<file path="src/rtl/clock_pkg.sv">
// Shared types and field limits for the digital clock time registers.
// Latency: n/a (declarations only).
// Backpressure: n/a (declarations only).
package clock_pkg;

   typedef enum logic [1:0] {
      RUN      = 2'd0,
      SET_HOUR = 2'd1,
      SET_MIN  = 2'd2,
      SET_SEC  = 2'd3
   } edit_state_t;

   localparam int HOUR_W   = 5;
   localparam int MIN_W    = 6;
   localparam int SEC_W    = 6;

   localparam int HOUR_MAX = 23;
   localparam int MIN_MAX  = 59;
   localparam int SEC_MAX  = 59;

   // mode_click walks RUN -> SET_HOUR -> SET_MIN -> SET_SEC -> RUN
   function automatic edit_state_t next_edit_state(input edit_state_t s);
      edit_state_t n;
      case (s)
         RUN:      n = SET_HOUR;
         SET_HOUR: n = SET_MIN;
         SET_MIN:  n = SET_SEC;
         default:  n = RUN;
      endcase
      return n;
   endfunction

endpackage

</file>
<file path="src/rtl/wrap_counter.sv">
// Modulo-(MAX+1) up/down counter with a carry pulse on the MAX->0 up-step.
// Latency: value updates one cycle after up/down; carry is combinational from the current value.
// Backpressure: none; up and down together are a no-op.
module wrap_counter #(
   parameter int MAX = 59,
   parameter int W   = 6
) (
   input  logic         clock,
   input  logic         rst,
   input  logic         up,
   input  logic         down,
   output logic [W-1:0] value,
   output logic         carry
);

   localparam logic [W-1:0] MAX_V = W'(MAX);

   logic [W-1:0] value_q;
   logic [W-1:0] value_d;

   // Next value: an out-of-range value snaps to 0 on the next increment
   always_comb begin
      value_d = value_q;
      if (up && !down) begin
         value_d = (value_q >= MAX_V) ? '0 : value_q + 1'b1;
      end else if (down && !up) begin
         value_d = (value_q == '0) ? MAX_V : value_q - 1'b1;
      end
   end

   // Value register
   always_ff @(posedge clock or negedge rst) begin
      if (!rst) value_q <= '0;
      else      value_q <= value_d;
   end

   assign value = value_q;
   assign carry = up && !down && (value_q == MAX_V);

endmodule

</file>
<file path="src/rtl/time_set_ctrl.sv">
// Clock hours/minutes/seconds registers: 1 Hz counting in RUN, per-field set with blink in edit states.
// Latency: one cycle from a sampled click/tick to the registered outputs.
// Backpressure: none; every single-cycle pulse is consumed in the cycle it arrives.
module time_set_ctrl
   import clock_pkg::*;
#(
   parameter int BLINK_DIV = 25_000_000,
   parameter int TIMEOUT_S = 10
) (
   input  logic              clock,
   input  logic              rst,
   input  logic              tick_1hz,
   input  logic              mode_click,
   input  logic              inc_click,
   input  logic              dec_click,
   output logic [HOUR_W-1:0] hours,
   output logic [MIN_W-1:0]  minutes,
   output logic [SEC_W-1:0]  seconds,
   output logic [1:0]        edit_field,
   output logic              blank
);

   localparam int TO_W = $clog2(TIMEOUT_S + 1);
   localparam int BD_W = $clog2(BLINK_DIV);

   edit_state_t     state_q, state_d;
   logic [TO_W-1:0] to_cnt_q, to_cnt_d;
   logic [BD_W-1:0] blink_cnt_q, blink_cnt_d;
   logic            blink_phase_q, blink_phase_d;
   logic            blank_q, blank_d;

   logic in_edit, any_click, step_ok, inc_ok, dec_ok, timeout_hit;
   logic sec_up, sec_dn, min_up, min_dn, hr_up, hr_dn;
   logic sec_carry, min_carry, hr_carry;

   assign in_edit   = (state_q != RUN);
   assign any_click = mode_click | inc_click | dec_click;
   // inc/dec only count in edit, lose to mode, and cancel each other out
   assign step_ok   = in_edit && !mode_click && (inc_click ^ dec_click);
   assign inc_ok    = step_ok && inc_click;
   assign dec_ok    = step_ok && dec_click;
   // Tick that brings the idle count to TIMEOUT_S; any click in the same cycle restarts the count
   assign timeout_hit = in_edit && tick_1hz && !any_click &&
                        (to_cnt_q >= TO_W'(TIMEOUT_S - 1));

   // Edit-state FSM: mode_click has priority over the timeout exit
   always_comb begin
      state_d = state_q;
      if (mode_click)       state_d = next_edit_state(state_q);
      else if (timeout_hit) state_d = RUN;
   end

   // Idle timeout counter: counts ticks only while editing with no clicks
   always_comb begin
      to_cnt_d = to_cnt_q;
      if (!in_edit || any_click || timeout_hit) to_cnt_d = '0;
      else if (tick_1hz)                        to_cnt_d = to_cnt_q + 1'b1;
   end

   // Blink divider: restarts on state change and accepted edits so the new value shows solid
   always_comb begin
      blink_cnt_d   = blink_cnt_q;
      blink_phase_d = blink_phase_q;
      if (state_d == RUN || mode_click || step_ok) begin
         blink_cnt_d   = '0;
         blink_phase_d = 1'b0;
      end else if (blink_cnt_q == BD_W'(BLINK_DIV - 1)) begin
         blink_cnt_d   = '0;
         blink_phase_d = ~blink_phase_q;
      end else begin
         blink_cnt_d   = blink_cnt_q + 1'b1;
      end
      blank_d = (state_d != RUN) && blink_phase_d;
   end

   // Control registers
   always_ff @(posedge clock or negedge rst) begin
      if (!rst) begin
         state_q       <= RUN;
         to_cnt_q      <= '0;
         blink_cnt_q   <= '0;
         blink_phase_q <= 1'b0;
         blank_q       <= 1'b0;
      end else begin
         state_q       <= state_d;
         to_cnt_q      <= to_cnt_d;
         blink_cnt_q   <= blink_cnt_d;
         blink_phase_q <= blink_phase_d;
         blank_q       <= blank_d;
      end
   end

   // Field steering: carries chain only in RUN, edits touch just the selected field
   always_comb begin
      sec_up = in_edit ? (state_q == SET_SEC  && inc_ok) : tick_1hz;
      min_up = in_edit ? (state_q == SET_MIN  && inc_ok) : sec_carry;
      hr_up  = in_edit ? (state_q == SET_HOUR && inc_ok) : min_carry;
      sec_dn = (state_q == SET_SEC)  && dec_ok;
      min_dn = (state_q == SET_MIN)  && dec_ok;
      hr_dn  = (state_q == SET_HOUR) && dec_ok;
   end

   wrap_counter #(.MAX(SEC_MAX), .W(SEC_W)) u_sec (
      .clock(clock), .rst(rst), .up(sec_up), .down(sec_dn),
      .value(seconds), .carry(sec_carry)
   );

   wrap_counter #(.MAX(MIN_MAX), .W(MIN_W)) u_min (
      .clock(clock), .rst(rst), .up(min_up), .down(min_dn),
      .value(minutes), .carry(min_carry)
   );

   wrap_counter #(.MAX(HOUR_MAX), .W(HOUR_W)) u_hr (
      .clock(clock), .rst(rst), .up(hr_up), .down(hr_dn),
      .value(hours), .carry(hr_carry)
   );

   assign edit_field = state_q;
   assign blank      = blank_q;

endmodule

</file>
<file path="config.mk">
export PLATFORM = ihp-sg13g2
export DESIGN_NAME = time_set_ctrl
export DESIGN_NICKNAME = d
export VERILOG_FILES = /design/src/rtl/clock_pkg.sv /design/src/rtl/wrap_counter.sv /design/src/rtl/time_set_ctrl.sv
export SDC_FILE = /design/constraint.sdc
export NUM_CORES = 1
export LEC_CHECK = 0
export BUFFER_PORTS_ARGS = -buffer_cell sg13g2_buf_4
export CELL_PAD_IN_SITES_DETAIL_PLACEMENT = 0
export CELL_PAD_IN_SITES_GLOBAL_PLACEMENT = 2
export CORE_ASPECT_RATIO = 0.6
export CORE_MARGIN = 20
export CORE_UTILIZATION = 40
export CTS_CLUSTER_DIAMETER = 30
export DETAILED_ROUTE_END_ITERATION = 10
export GPL_ROUTABILITY_DRIVEN = 0
export GPL_TIMING_DRIVEN = 0
export MAX_ROUTING_LAYER = Metal4
export PLACE_DENSITY = 0.86
export SETUP_SLACK_MARGIN = 0.05
export SLEW_MARGIN = 20
export SYNTH_ARGS = -nofsm -noshare
export SYNTH_HDL_FRONTEND = slang
export SYNTH_HIERARCHICAL = 1
export SYNTH_SLANG_ARGS = --single-unit
</file>
<file path="constraint.sdc">
create_clock -name clock -period 3.1 [get_ports clock]
set_clock_uncertainty 0.2 [all_clocks]
set_input_delay 0.155 -clock clock [delete_from_list [all_inputs] [get_ports clock]]
set_output_delay 0.155 -clock clock [all_outputs]
set_load 0.01 [all_outputs]
</file>
==> results.txt, run 1 <==
The run finished with clean final reports. The number of stages on the worst hold path came out at 4. The clock-pin transition on the worst setup and hold timing paths came out at 0.03 ns. The DRC violation count after routing is 0. The critical path endpoint category is a flip-flop. The clock tree from TritonCTS is done.

The initial antenna violation count was 0. Once detail routing completed, the nets flagged for antenna violations numbered 0. The final setup violation count came out at 0. The number of top-level design ports is 26. The tightest min-delay check is of the in2reg type. The most numerous cell type found on the critical path is buf_2. The worst vdd rail ir drop came out at 2.03 mV.

The detailed-routed wire length on Metal4 is 141 microns. Hold timing on the final database bottoms out at a slack of 0.0891 ns. The area taken by multi-input logic gates came out at 2970 sq um. The initial detailed-routing violation count came out at 174. The max-cap check violation count came out at 0.

The routed design has 10500 microns of wire. The first global-routing pass estimated 17000 microns of wire. The number of clock buffers added by TritonCTS is 9.

The final count of hold timing violations came out at 0. For this design, the slowest cell found on the critical path is mux4_1. For the worst-skew pair, the clock arrives at the later sink with an insertion delay of 0.18 ns.

Of all nets on the critical path, the largest fanout is 8. The time the worst path needs with I/O delays and setup came out at 2.78 ns. The die boundary height came out at 132 microns. The die covers 25300 sq um. By startpoint and endpoint, the worst setup path is classified as reg2reg. The area added between synthesis and finish is 15.3%. After detailed routing, the wire length on Metal2 is 5120 microns. The post-route clock period utilization is 89.8%. The overflow left after global routing came out at 0. Grouping stages by cell kind, the critical path spends the most delay in simple AND/OR/NAND/NOR gates. The floorplan core area came out at 13200 sq um. At the worst endpoint, the required time is 2.94 ns. The internal portion of the total power is 1.46 mW. No sink is reached through more buffers than the 2 on the longest clock path. The total routing usage reported by global routing is 7.85%. Detailed routing inserted a total of 2761 vias. The signal on the critical path passes through buf_2 > nand3_1 > o21ai_1 > nand2b_2 > buf_2 > nor4_2 > nand2b_1 > a21oi_2 > nand2b_2 > buf_2 > nor4_2 > nand2_1 > a21oi_2 > buf_16 > buf_2 > nand2b_2 > nand2b_1 > mux4_1 > o21ai_1. The post-synthesis area per instance is 15.6 sq um. When the netlist entered floorplanning its net count stood at 365. The largest net degree at the start of global routing is 9. The number of stages on the worst setup path came out at 19. Combinational logic is responsible for 27.6% of the overall power.

The cell count after placement is 403. The switching power total is 578 uW. The share of final-layout standard cells stronger than drive strength 1 came out at 14.4%.

The static leakage power is 457 nW. The yosys synthesis warning count is 6. During placement, the flow inserted port buffers numbering 24.

Power spread over the standard cell area amounts to 317 nW/um^2. Counting cells, the worst reg-to-reg path comes to 19. The number of nets in the layout came out at 426. After legalization and detailed placement, the total HPWL measured 7730 microns. The number of search-and-repair iterations in the first detailed-routing pass is 4. The tree is rooted in a buf_8.

The total length of routed Metal3 wires is 5220 microns. The cell area that synthesis handed to floorplanning was 5580 sq um. The total of fill cells in the finished design is 770.

The proportion of power drawn by flip-flops and latches is 53.4%. The transition at the pin with the smallest max-transition slack is 0.377 ns. The total power is 2.04 mW. The least setup slack across all paths after layout came out at 0.315 ns. The maximum single-stage delay on the critical path is 0.21 ns. The post-synthesis instance total came out at 359. The via count of the first global-routing pass is 2852. STA classifies the critical path startpoint as a flip-flop. Once the floorplan was initialized, standard cells occupied 42.2% of the core.

The top achievable clock speed is 359 MHz. In this run the horizontal extent of the chip is 193 microns. The pre-CTS worst setup slack is -0.327 ns. In this run the tightest slew margin relative to its limit is 84.9%. The max-fanout violation count came out at 0. The routed length per placed instance came out at 24.7 microns. The cell row count came out at 23. The clock group share of total power came out at 19.0%. In this run switching power makes up 28.4% of total power.

The endpoint arrival time on the critical path is 2.63 ns. The final count of pins violating max slew was 0. Together, buffers and inverters on the worst path number 5. Summed over all failing endpoints, the final setup total negative slack is 0 ns. The total number of clock tree sinks came out at 49.

Setup repair after global routing left no endpoint under its margin. The final instance count without filler cells is 425. Using the TritonRoute via totals, the vias-per-cell ratio works out to 6.50.

The number of H-tree levels came out at 3. The number of tap cells inserted is 0. The number of antenna repair diodes came out at 0. The area taken by flip-flops and latches came out at 2400 sq um.
cells in the final DEF, fill, tap and decap left out, types with 2 or more instances in the layout:
| master | count |
|---|---|
| a221oi_1 | 8 |
| buf_1 | 23 |
| buf_2 | 7 |
| nor2_1 | 44 |
| mux2_1 | 2 |
| a21oi_1 | 20 |
| nor4_1 | 3 |
| nand2b_1 | 9 |
| nand3b_1 | 7 |
| a21oi_2 | 2 |
| o21ai_1 | 27 |
| and4_1 | 8 |
| nand2_2 | 2 |
| a22oi_1 | 3 |
| nand4_1 | 20 |
| xnor2_1 | 9 |
| nor3_1 | 7 |
| or3_1 | 6 |
| and2_1 | 8 |
| nand3_1 | 25 |
| buf_8 | 11 |
| nand2b_2 | 3 |
| dlygate4sd3_1 | 2 |
| nor4_2 | 5 |
| dfrbpq_1 | 49 |
| xor2_1 | 19 |
| nor2b_1 | 8 |
| nor3_2 | 3 |
| a21o_1 | 5 |
| buf_4 | 25 |
| inv_1 | 24 |
| nand2_1 | 24 |
routing by layer:
layer | up-vias | global-route usage, % | part of all wire, %
Metal4 | 0 | 0.0528 | 1.3
Metal3 | 40 | 10.2 | 50
Metal5 | - | - | 0
Metal2 | 1275 | 12.6 | 49
Metal1 | 1446 | - | -
registers in the layout (all words and copies together) (netlist names):
name / cells
blank: 1
blink_cnt_q: 25
edit_field: 2
to_cnt_q: 4
u_hr/value: 5
u_min/value: 6
u_sec/value: 6
worst reg2reg max path, stage delays in order (launching register included):
cell	delay (ns)
dfrbpq_1	0.19
buf_2	0.14
nand3_1	0.13
o21ai_1	0.17
nand2b_2	0.09
buf_2	0.14
nor4_2	0.12
nand2b_1	0.11
a21oi_2	0.14
nand2b_2	0.08
buf_2	0.13
nor4_2	0.11
nand2_1	0.09
a21oi_2	0.12
buf_16	0.10
buf_2	0.12
nand2b_2	0.08
nand2b_1	0.13
mux4_1	0.21
o21ai_1	0.05
worst paths after layout:
check                                      end     startpoint  slack [ns]
worst max register to register   u_hr/value[1]  edit_field[1]        0.32
min in group asynchronous       u_min/value[5]            rst        0.12
worst min-delay path             edit_field[1]     mode_click        0.09
worst max-delay path             u_hr/value[1]  edit_field[1]        0.32
worst min register to register           blank          blank        0.12
max in group asynchronous          to_cnt_q[0]            rst        2.23
timing repair:
action	CTS	global route
setup buffers	4	0
endpoints found under the hold margin	2	0
pin swaps	1	1
endpoints found under the setup margin	5	5
gates resized for setup	3	5
hold buffers	2	0
cell type report:
class,count,share of cell area (%)
inverters,17,1.44
multi-input cells,283,46.2
flip-flops and latches,49,37.3
clock buffers,9,3.30
plain buffers,10,2.31
clock inverters,7,0.592
repair buffers,50,8.85
power groups by stage:
stage | logic, mW | registers (mW) | clock network [mW]
after floorplan | 0.290 | 1.11 | 0
after global placement | 0.498 | 1.13 | 0
final | 0.562 | 1.09 | 0.387
after global routing | 0.621 | 1.10 | 0.420
after detailed placement | 0.552 | 1.09 | 0
after CTS | 0.558 | 1.09 | 0.398
per-stage QoR:
step	cell area [sq um]	util [%]
2_1_floorplan	5580	-
3_3_place_gp	5930	44.8
3_5_place_dp	6080	45.9
4_1_cts	6410	48.4
5_1_grt	6440	48.6
6_report	6440	48.6
Note: power is estimated with default switching activity, not from simulation.
==> run 2: changes to the inputs <==
Settings changed: MAX_ROUTING_LAYER Metal4 to unset.
==> results.txt, run 2 (same netlist as run 1, synthesis figures left out) <==
The total placed instance area came out at 6080 sq um (unchanged). The number of search-and-repair iterations in the first detailed-routing pass came out at 4 (unchanged). The final count of pins violating max slew was 0 (unchanged). Walking the worst path, the cells encountered are buf_2 > nand3_1 > o21ai_1 > nand2b_2 > buf_2 > nor4_2 > nand2b_1 > a21oi_2 > nand2b_2 > buf_2 > nor4_2 > nand2_1 > a21oi_2 > buf_16 > buf_2 > nand2b_2 > nand2b_1 > mux4_1 > o21ai_1. The number of top-level design ports came out at 26 (unchanged). The cell row count came out at 23 (unchanged). The final HPWL from detailed placement is 7730 microns (unchanged).

The detailed-routed wire length on Metal4 is 157 microns (+11%). The CTS buffer count came to 9 (unchanged). The insertion delay of the later-clocked pin in the worst-skew pair is 0.18 ns (about the same).

In this design, the largest share of critical-path delay is due to simple AND/OR/NAND/NOR gates. The destination of the critical timing path is u_hr/value[1]. The worst-case hold slack came out at 0.0913 ns (+0.00225 ns). Among the stages of the critical path, the cell type that occurs most often is buf_2. The top achievable clock speed came out at 364 MHz (+1.2%). The maximum fanout along the worst path is 8 (unchanged). The detailed-routing wirelength on Metal2 is 5120 microns (about the same). The initial antenna violation count came out at 0 (unchanged). The final setup violation count came to 0 (unchanged). The initial standard-cell utilization of the core is 42.2% (unchanged). The via count is 2747 (-0.51%).

The number of stages on the worst setup path is 19 (unchanged). The routed length per placed instance is 24.7 microns (about the same). The total power came to 2.04 mW (about the same). The time the worst path needs with I/O delays and setup is 2.75 ns (-0.0340 ns). The max-fanout violation count is 0 (unchanged). The cell count after placement came out at 403 (unchanged). The floorplan core area is 13200 sq um (unchanged). The total routing usage reported by global routing came out at 5.68% (-2.2 points).

The number of nets in the layout came out at 426 (unchanged). The DRC violation count after routing is 0 (unchanged). The path depth of the worst reg2reg path was 19 (unchanged). In this run the critical register-to-register path is launched from edit_field[1]. The headroom to the max-slew limit is 85.1% (+0.12 points).

The register with the most flip-flops is blink_cnt_q. The critical path class is reg2reg. TritonCTS built the clock tree.

The total power density per cell area came to 316 nW/um^2 (about the same). The count of buffers from port buffering is 24 (unchanged). The number of H-tree levels came out at 3 (unchanged). The global-route wire length before repair came out at 17000 microns (about the same).

The total of fill cells in the finished design came out at 770 (unchanged). The post-route clock period utilization is 88.7% (-1.1 points). The number of antenna repair diodes came out at 0 (unchanged). The area added between synthesis and finish came out at 15.3% (unchanged). The flow ran to the end, and the final reports show no timing, DRC or antenna violations.

The worst hold path begins at mode_click. The die boundary height came out at 132 microns (unchanged). The static leakage power came out at 457 nW (unchanged). The maximum single-stage delay on the critical path was 0.20 ns (about the same). The worst-path cell with the longest stage delay is mux4_1. The post-route antenna net violation count came out at 0 (unchanged).

The number of stages on the worst hold path is 4 (unchanged). The full die area was 25300 sq um (unchanged). The initial detailed-routing violation count came to 163 (-6.3%). The max-cap check violation count is 0 (unchanged). The worst-case clock buffer depth came to 2 (unchanged). The number of tap cells inserted came out at 0 (unchanged). The via count of the first global-routing pass came out at 2826 (-0.91%).

The number of buffer and inverter stages on the critical path came to 5 (unchanged). The transition at the pin with the smallest max-transition slack was 0.374 ns (-0.00305 ns). The ratio of routed vias to standard cells came out at 6.46 (-0.51%). In this run the worst setup path begins at edit_field[1]. The tree is rooted in a buf_8. The worst setup path is captured at a flip-flop. The number of flip-flops in the largest register came out at 25 (unchanged). The final count of hold timing violations is 0 (unchanged).

The setup TNS came to 0 ns (unchanged). The overflow left after global routing is 0 (unchanged). The total number of clock tree sinks came out at 49 (unchanged). The total length of routed Metal3 wires is 5210 microns (-0.13%).

The required time at the endpoint of the critical path is 2.94 ns (about the same). The worst setup path is launched from a flip-flop. The worst vdd rail ir drop came out at 2.03 mV (-0.14%). The overall die width is 193 microns (unchanged).

The worst flop-to-flop path endpoint is u_hr/value[1]. The final instance count without filler cells came to 425 (unchanged). The library cells used most frequently in the layout, excluding fill and tap cells, are dfrbpq_1 (49), nor2_1 (44), o21ai_1 (27), nand3_1 (25), buf_4 (25).

Leaving out fill and tap cells, the most frequent cell in the layout is dfrbpq_1. The share of final-layout standard cells stronger than drive strength 1 is 14.4% (unchanged). The slack of the worst reg-to-reg path is 0.35 ns (+0.03 ns). The clock-pin transition on the worst setup and hold timing paths was 0.03 ns (about the same). Setup repair after global routing left no endpoint under its margin. The tightest min-delay check is of the in2reg type. The routed wire length is 10500 microns (about the same).

The largest net degree at the start of global routing is 9 (unchanged). The endpoint arrival time on the critical path is 2.59 ns (-0.04 ns). The final standard cell area without fillers came out at 6440 sq um (unchanged).
[run 2: cell counts in the layout (fill, tap and decap cells not counted)]
No cell type changed its count.
[run 2: how the worst min path moves through the flow]
stage,slack (ns),endpoint
global route,0.11,edit_field[1]
global placement,0.11,blink_cnt_q[14]
finish,0.09,edit_field[1]
floorplan,0.05,blank
detailed placement,0.12,blank
CTS,0.08,edit_field[1]
[run 2: timing repair]
item | 4_1_cts | 5_1_grt
setup endpoints to repair | 5 | 5
hold buffers | 2 | 0
setup buffers | 4 | 0
pin swaps | 1 | 1
resized for setup | 3 | 5
endpoints found under the hold margin | 2 | 0
[run 2: per-stage QoR]
stage          worst slack [ns]  util [%]
3_3_place_gp             0.0872      44.8
6_report                  0.349      48.6
2_1_floorplan             0.538         -
5_1_grt                  0.0831      48.6
4_1_cts                  0.0611      48.4
3_5_place_dp             -0.327      45.9
[run 2: cell type report]
| class | count | area [sq um] | area share (%) |
|---|---|---|---|
| plain buffers | 10 | 149 | 2.31 |
| clock buffers | 9 | 212 | 3.30 |
| clock inverters | 7 | 38.1 | 0.592 |
| inverters | 17 | 92.5 | 1.44 |
| multi-input cells | 283 | 2970 | 46.2 |
| flip-flops and latches | 49 | 2400 | 37.3 |
| repair buffers | 50 | 570 | 8.85 |
[run 2: worst register-to-register path: cells and delay by family, from the launching register on]
family	cells	stage delay, ns
multiplexers	1	0.20
AO/OA/AOI/OAI	4	0.48
buffers and inverters	5	0.63
flip-flops	1	0.19
AND/OR/NAND/NOR	9	0.93
[run 2: power by group]
group / total, mW / switching [mW] / internal, mW
logic: 0.562 / 0.306 / 0.255
clock network: 0.387 / 0.166 / 0.221
registers: 1.09 / 0.104 / 0.983
total: 2.04 / 0.577 / 1.46
[run 2: routing by layer]
layer   share of wire, %  vias to the layer above  global-route usage, %
Metal5                 0                        -                      0
Metal3                50                       36                   10.2
Metal4               1.5                        0                 0.0528
Metal2                49                     1266                   12.7
Metal1                 -                     1445                      -
==> run 3: changes to the inputs <==
Settings changed: ABC_AREA set to 1, PLACE_DENSITY 0.86 to 0.9.
Clock period 3.1 ns to 3.2 ns, I/O delays scaled along.
==> results.txt, run 3 <==
The number of top-level design ports is 26 (unchanged). The critical path goes through dlygate4sd3_1 > buf_4 > nor2_1 > inv_1 > nor3_1 > nand3_1 > o21ai_1 > nand2_2 > nor3_1 > inv_1 > o21ai_1 > nand2_2 > nor3_1 > inv_1 > o21ai_1 > inv_4 > nor2_2 > o21ai_1 > nor3_1 > nor2_1 > a22oi_1. The number of H-tree levels is 3 (unchanged). The clock-pin transition on the worst setup and hold timing paths is 0.03 ns (about the same). The initial detailed-routing violation count came out at 64 (-61%). The DRC violation count after routing is 0 (unchanged). The CTS buffer count is 9 (unchanged). The max-cap check violation count is 0 (unchanged). The netlist area before placement came out at 5360 sq um (-4.1%).

The routed length per placed instance is 20.5 microns (-17%). The static leakage power came to 451 nW (-1.3%). The number of search-and-repair iterations in the first detailed-routing pass was 4 (unchanged). The maximum single-stage delay on the critical path is 0.36 ns (+0.16 ns). CTS placed an instance of buf_8 at the clock tree root. The full die area was 24600 sq um (-3.0%).

The number of nets in the synthesized netlist came out at 416 (+14%). The least setup slack across all paths after layout came out at 0.329 ns (-0.0205 ns). The max-fanout violation count is 0 (unchanged). The setup TNS came to 0 ns (unchanged). The flow ran to the end, and the final reports show no timing, DRC or antenna violations. The worst setup path is captured at a flip-flop.

On the critical path, the stage with the largest delay is an instance of dlygate4sd3_1. The post-route clock period utilization is 89.7%. The endpoint arrival time on the critical path came out at 2.71 ns (+0.12 ns).

The post-cts sizing count is 0 (-3). The yosys synthesis warning count is 6 (unchanged). The final count of hold timing violations came out at 0 (unchanged).

The Metal3 track demand over resource in global routing came out at 10.8% (+0.55 points). The total power density per cell area was 328 nW/um^2 (+3.5%). The maximum fanout along the worst path was 7 (-1). The overall die width came to 189 microns (-1.6%). The setup path with the least slack is of type in2reg.

The via count is 2685 (-2.3%). The transition at the pin with the smallest max-transition slack came out at 0.261 ns (-0.113 ns). The overflow left after global routing is 0 (unchanged). The final setup violation count is 0 (unchanged).

The worst-case hold slack is 0.0472 ns (-0.0441 ns). The library cells used most frequently in the layout, excluding fill and tap cells, are nand2_1 (72), inv_1 (69), nor2_1 (53), dfrbpq_1 (49), nor3_1 (30). The share of final-layout standard cells stronger than drive strength 1 is 14.2% (-0.19 points). The required time at the endpoint of the critical path came out at 3.04 ns (+0.10 ns).

The ratio of routed vias to standard cells is 5.76 (-11%). Setup repair after global routing left no endpoint under its margin. The routed wire length was 9560 microns (-8.8%).

The worst-case clock buffer depth is 2 (unchanged). The final instance count without filler cells came to 466 (+9.6%). The total number of clock tree sinks is 49 (unchanged). The total routing usage reported by global routing is 5.46% (-0.22 points).

The library cell used most frequently in the layout, excluding fill and tap cells, is nand2_1. The Metal4 layer usage reported by global route is 0% (-0.053 points). The number of nets in the layout came out at 467 (+9.6%).

The worst vdd rail ir drop was 2.73 mV (+34%). The final count of pins violating max slew came out at 0 (unchanged). The number of flip-flops in the largest register is 25 (unchanged). The clock tree from TritonCTS is done. The floorplan core area is 12900 sq um (-2.2%).

The routing usage on Metal2 was 11.1% (-1.6 points). blink_cnt_q holds more flip-flops than any other register. The initial standard-cell utilization of the core is 41.4% (-0.80 points).

The largest net degree at the start of global routing came out at 9 (unchanged). The post-route antenna net violation count came out at 0 (unchanged). The global-route wire length before repair came out at 16100 microns (-5.5%).

The number of tap cells inserted came to 0 (unchanged). The final HPWL from detailed placement is 7430 microns (-3.8%). The die boundary height is 130 microns (-1.4%). The post-synthesis area per instance came to 13.1 sq um (-16%). STA classifies the critical path startpoint as an input port.

The headroom to the max-slew limit was 89.6% (+4.5 points). The area added between synthesis and finish came out at 13.7%. The via count of the first global-routing pass came out at 2826 (unchanged). The smallest clock period supported by the final layout is computed as 2.87 ns. The top achievable clock speed came out at 348 MHz. The post-synthesis instance total is 410 (+14%). The cell row count is 23 (unchanged). The initial antenna violation count came out at 0 (unchanged). The number of antenna repair diodes was 0 (unchanged).

The pre-CTS worst setup slack is 0.312 ns (+0.639 ns). The cell count after placement is 446 (+11%). The worst hold path belongs to the class in2reg. The insertion delay of the later-clocked pin in the worst-skew pair is 0.17 ns (about the same).

The count of buffers from port buffering came out at 25 (+4.2%). The most congested layer reported by global routing is Metal2.
run 3: final cells by class:
type	instances	area [sq um]
clock inverters	7	38.1
flip-flops and latches	49	2400
plain buffers	2	14.5
repair buffers	40	481
fillers	807	6850
clock buffers	9	212
multi-input cells	290	2550
inverters	69	392
run 3: per-stage QoR:
| step | utilization [%] | power, mW | area, sq um |
|---|---|---|---|
| finish | 47.1 | 1.99 | 6090 |
| detailed placement | 44.8 | 1.63 | 5800 |
| global route | 47.1 | 2.12 | 6090 |
| floorplan | - | 1.40 | 5360 |
| global placement | 44.2 | 1.62 | 5720 |
| CTS | 46.9 | 2.01 | 6070 |
run 3: layer usage:
metal	up-vias	wire (microns)	part of all wire, %
Metal1	1464	-	-
Metal2	1197	4240	44
Metal3	22	5220	55
Metal4	2	101	1.1
Metal5	-	4	0.042
run 3: power breakdown:
part | internal [mW] | total [mW] | switching (mW)
combinational | 0.255 | 0.544 | 0.290
clock | 0.214 | 0.377 | 0.163
sequential | 0.978 | 1.07 | 0.0953
total | 1.45 | 1.99 | 0.548
run 3: final timing paths:
path | slack [ns] | depth (start not counted) | startpoint | to
max | 0.33 | 21 | mode_click | u_hr/value[2]
min | 0.05 | 3 | tick_1hz | to_cnt_q[1]
max reg2reg | 0.42 | 20 | edit_field[0] | u_hr/value[2]
min reg2reg | 0.08 | 2 | to_cnt_q[2] | to_cnt_q[2]
max in group asynchronous | 2.09 | 4 | rst | blink_cnt_q[16]
min in group asynchronous | 0.15 | 2 | rst | u_sec/value[1]
run 3: timing repair:
| item | CTS | global route |
|---|---|---|
| setup buffers | 0 | 3 |
| hold endpoints to repair | 2 | 0 |
| setup endpoints to repair | 0 | 5 |
| hold buffers | 1 | 0 |
run 3: worst max-delay path, delay by kind of cell:
kind | cells | cell delay, ns
simple gates | 10 | 1.25
buf+inv | 6 | 0.68
compound gates | 5 | 0.64
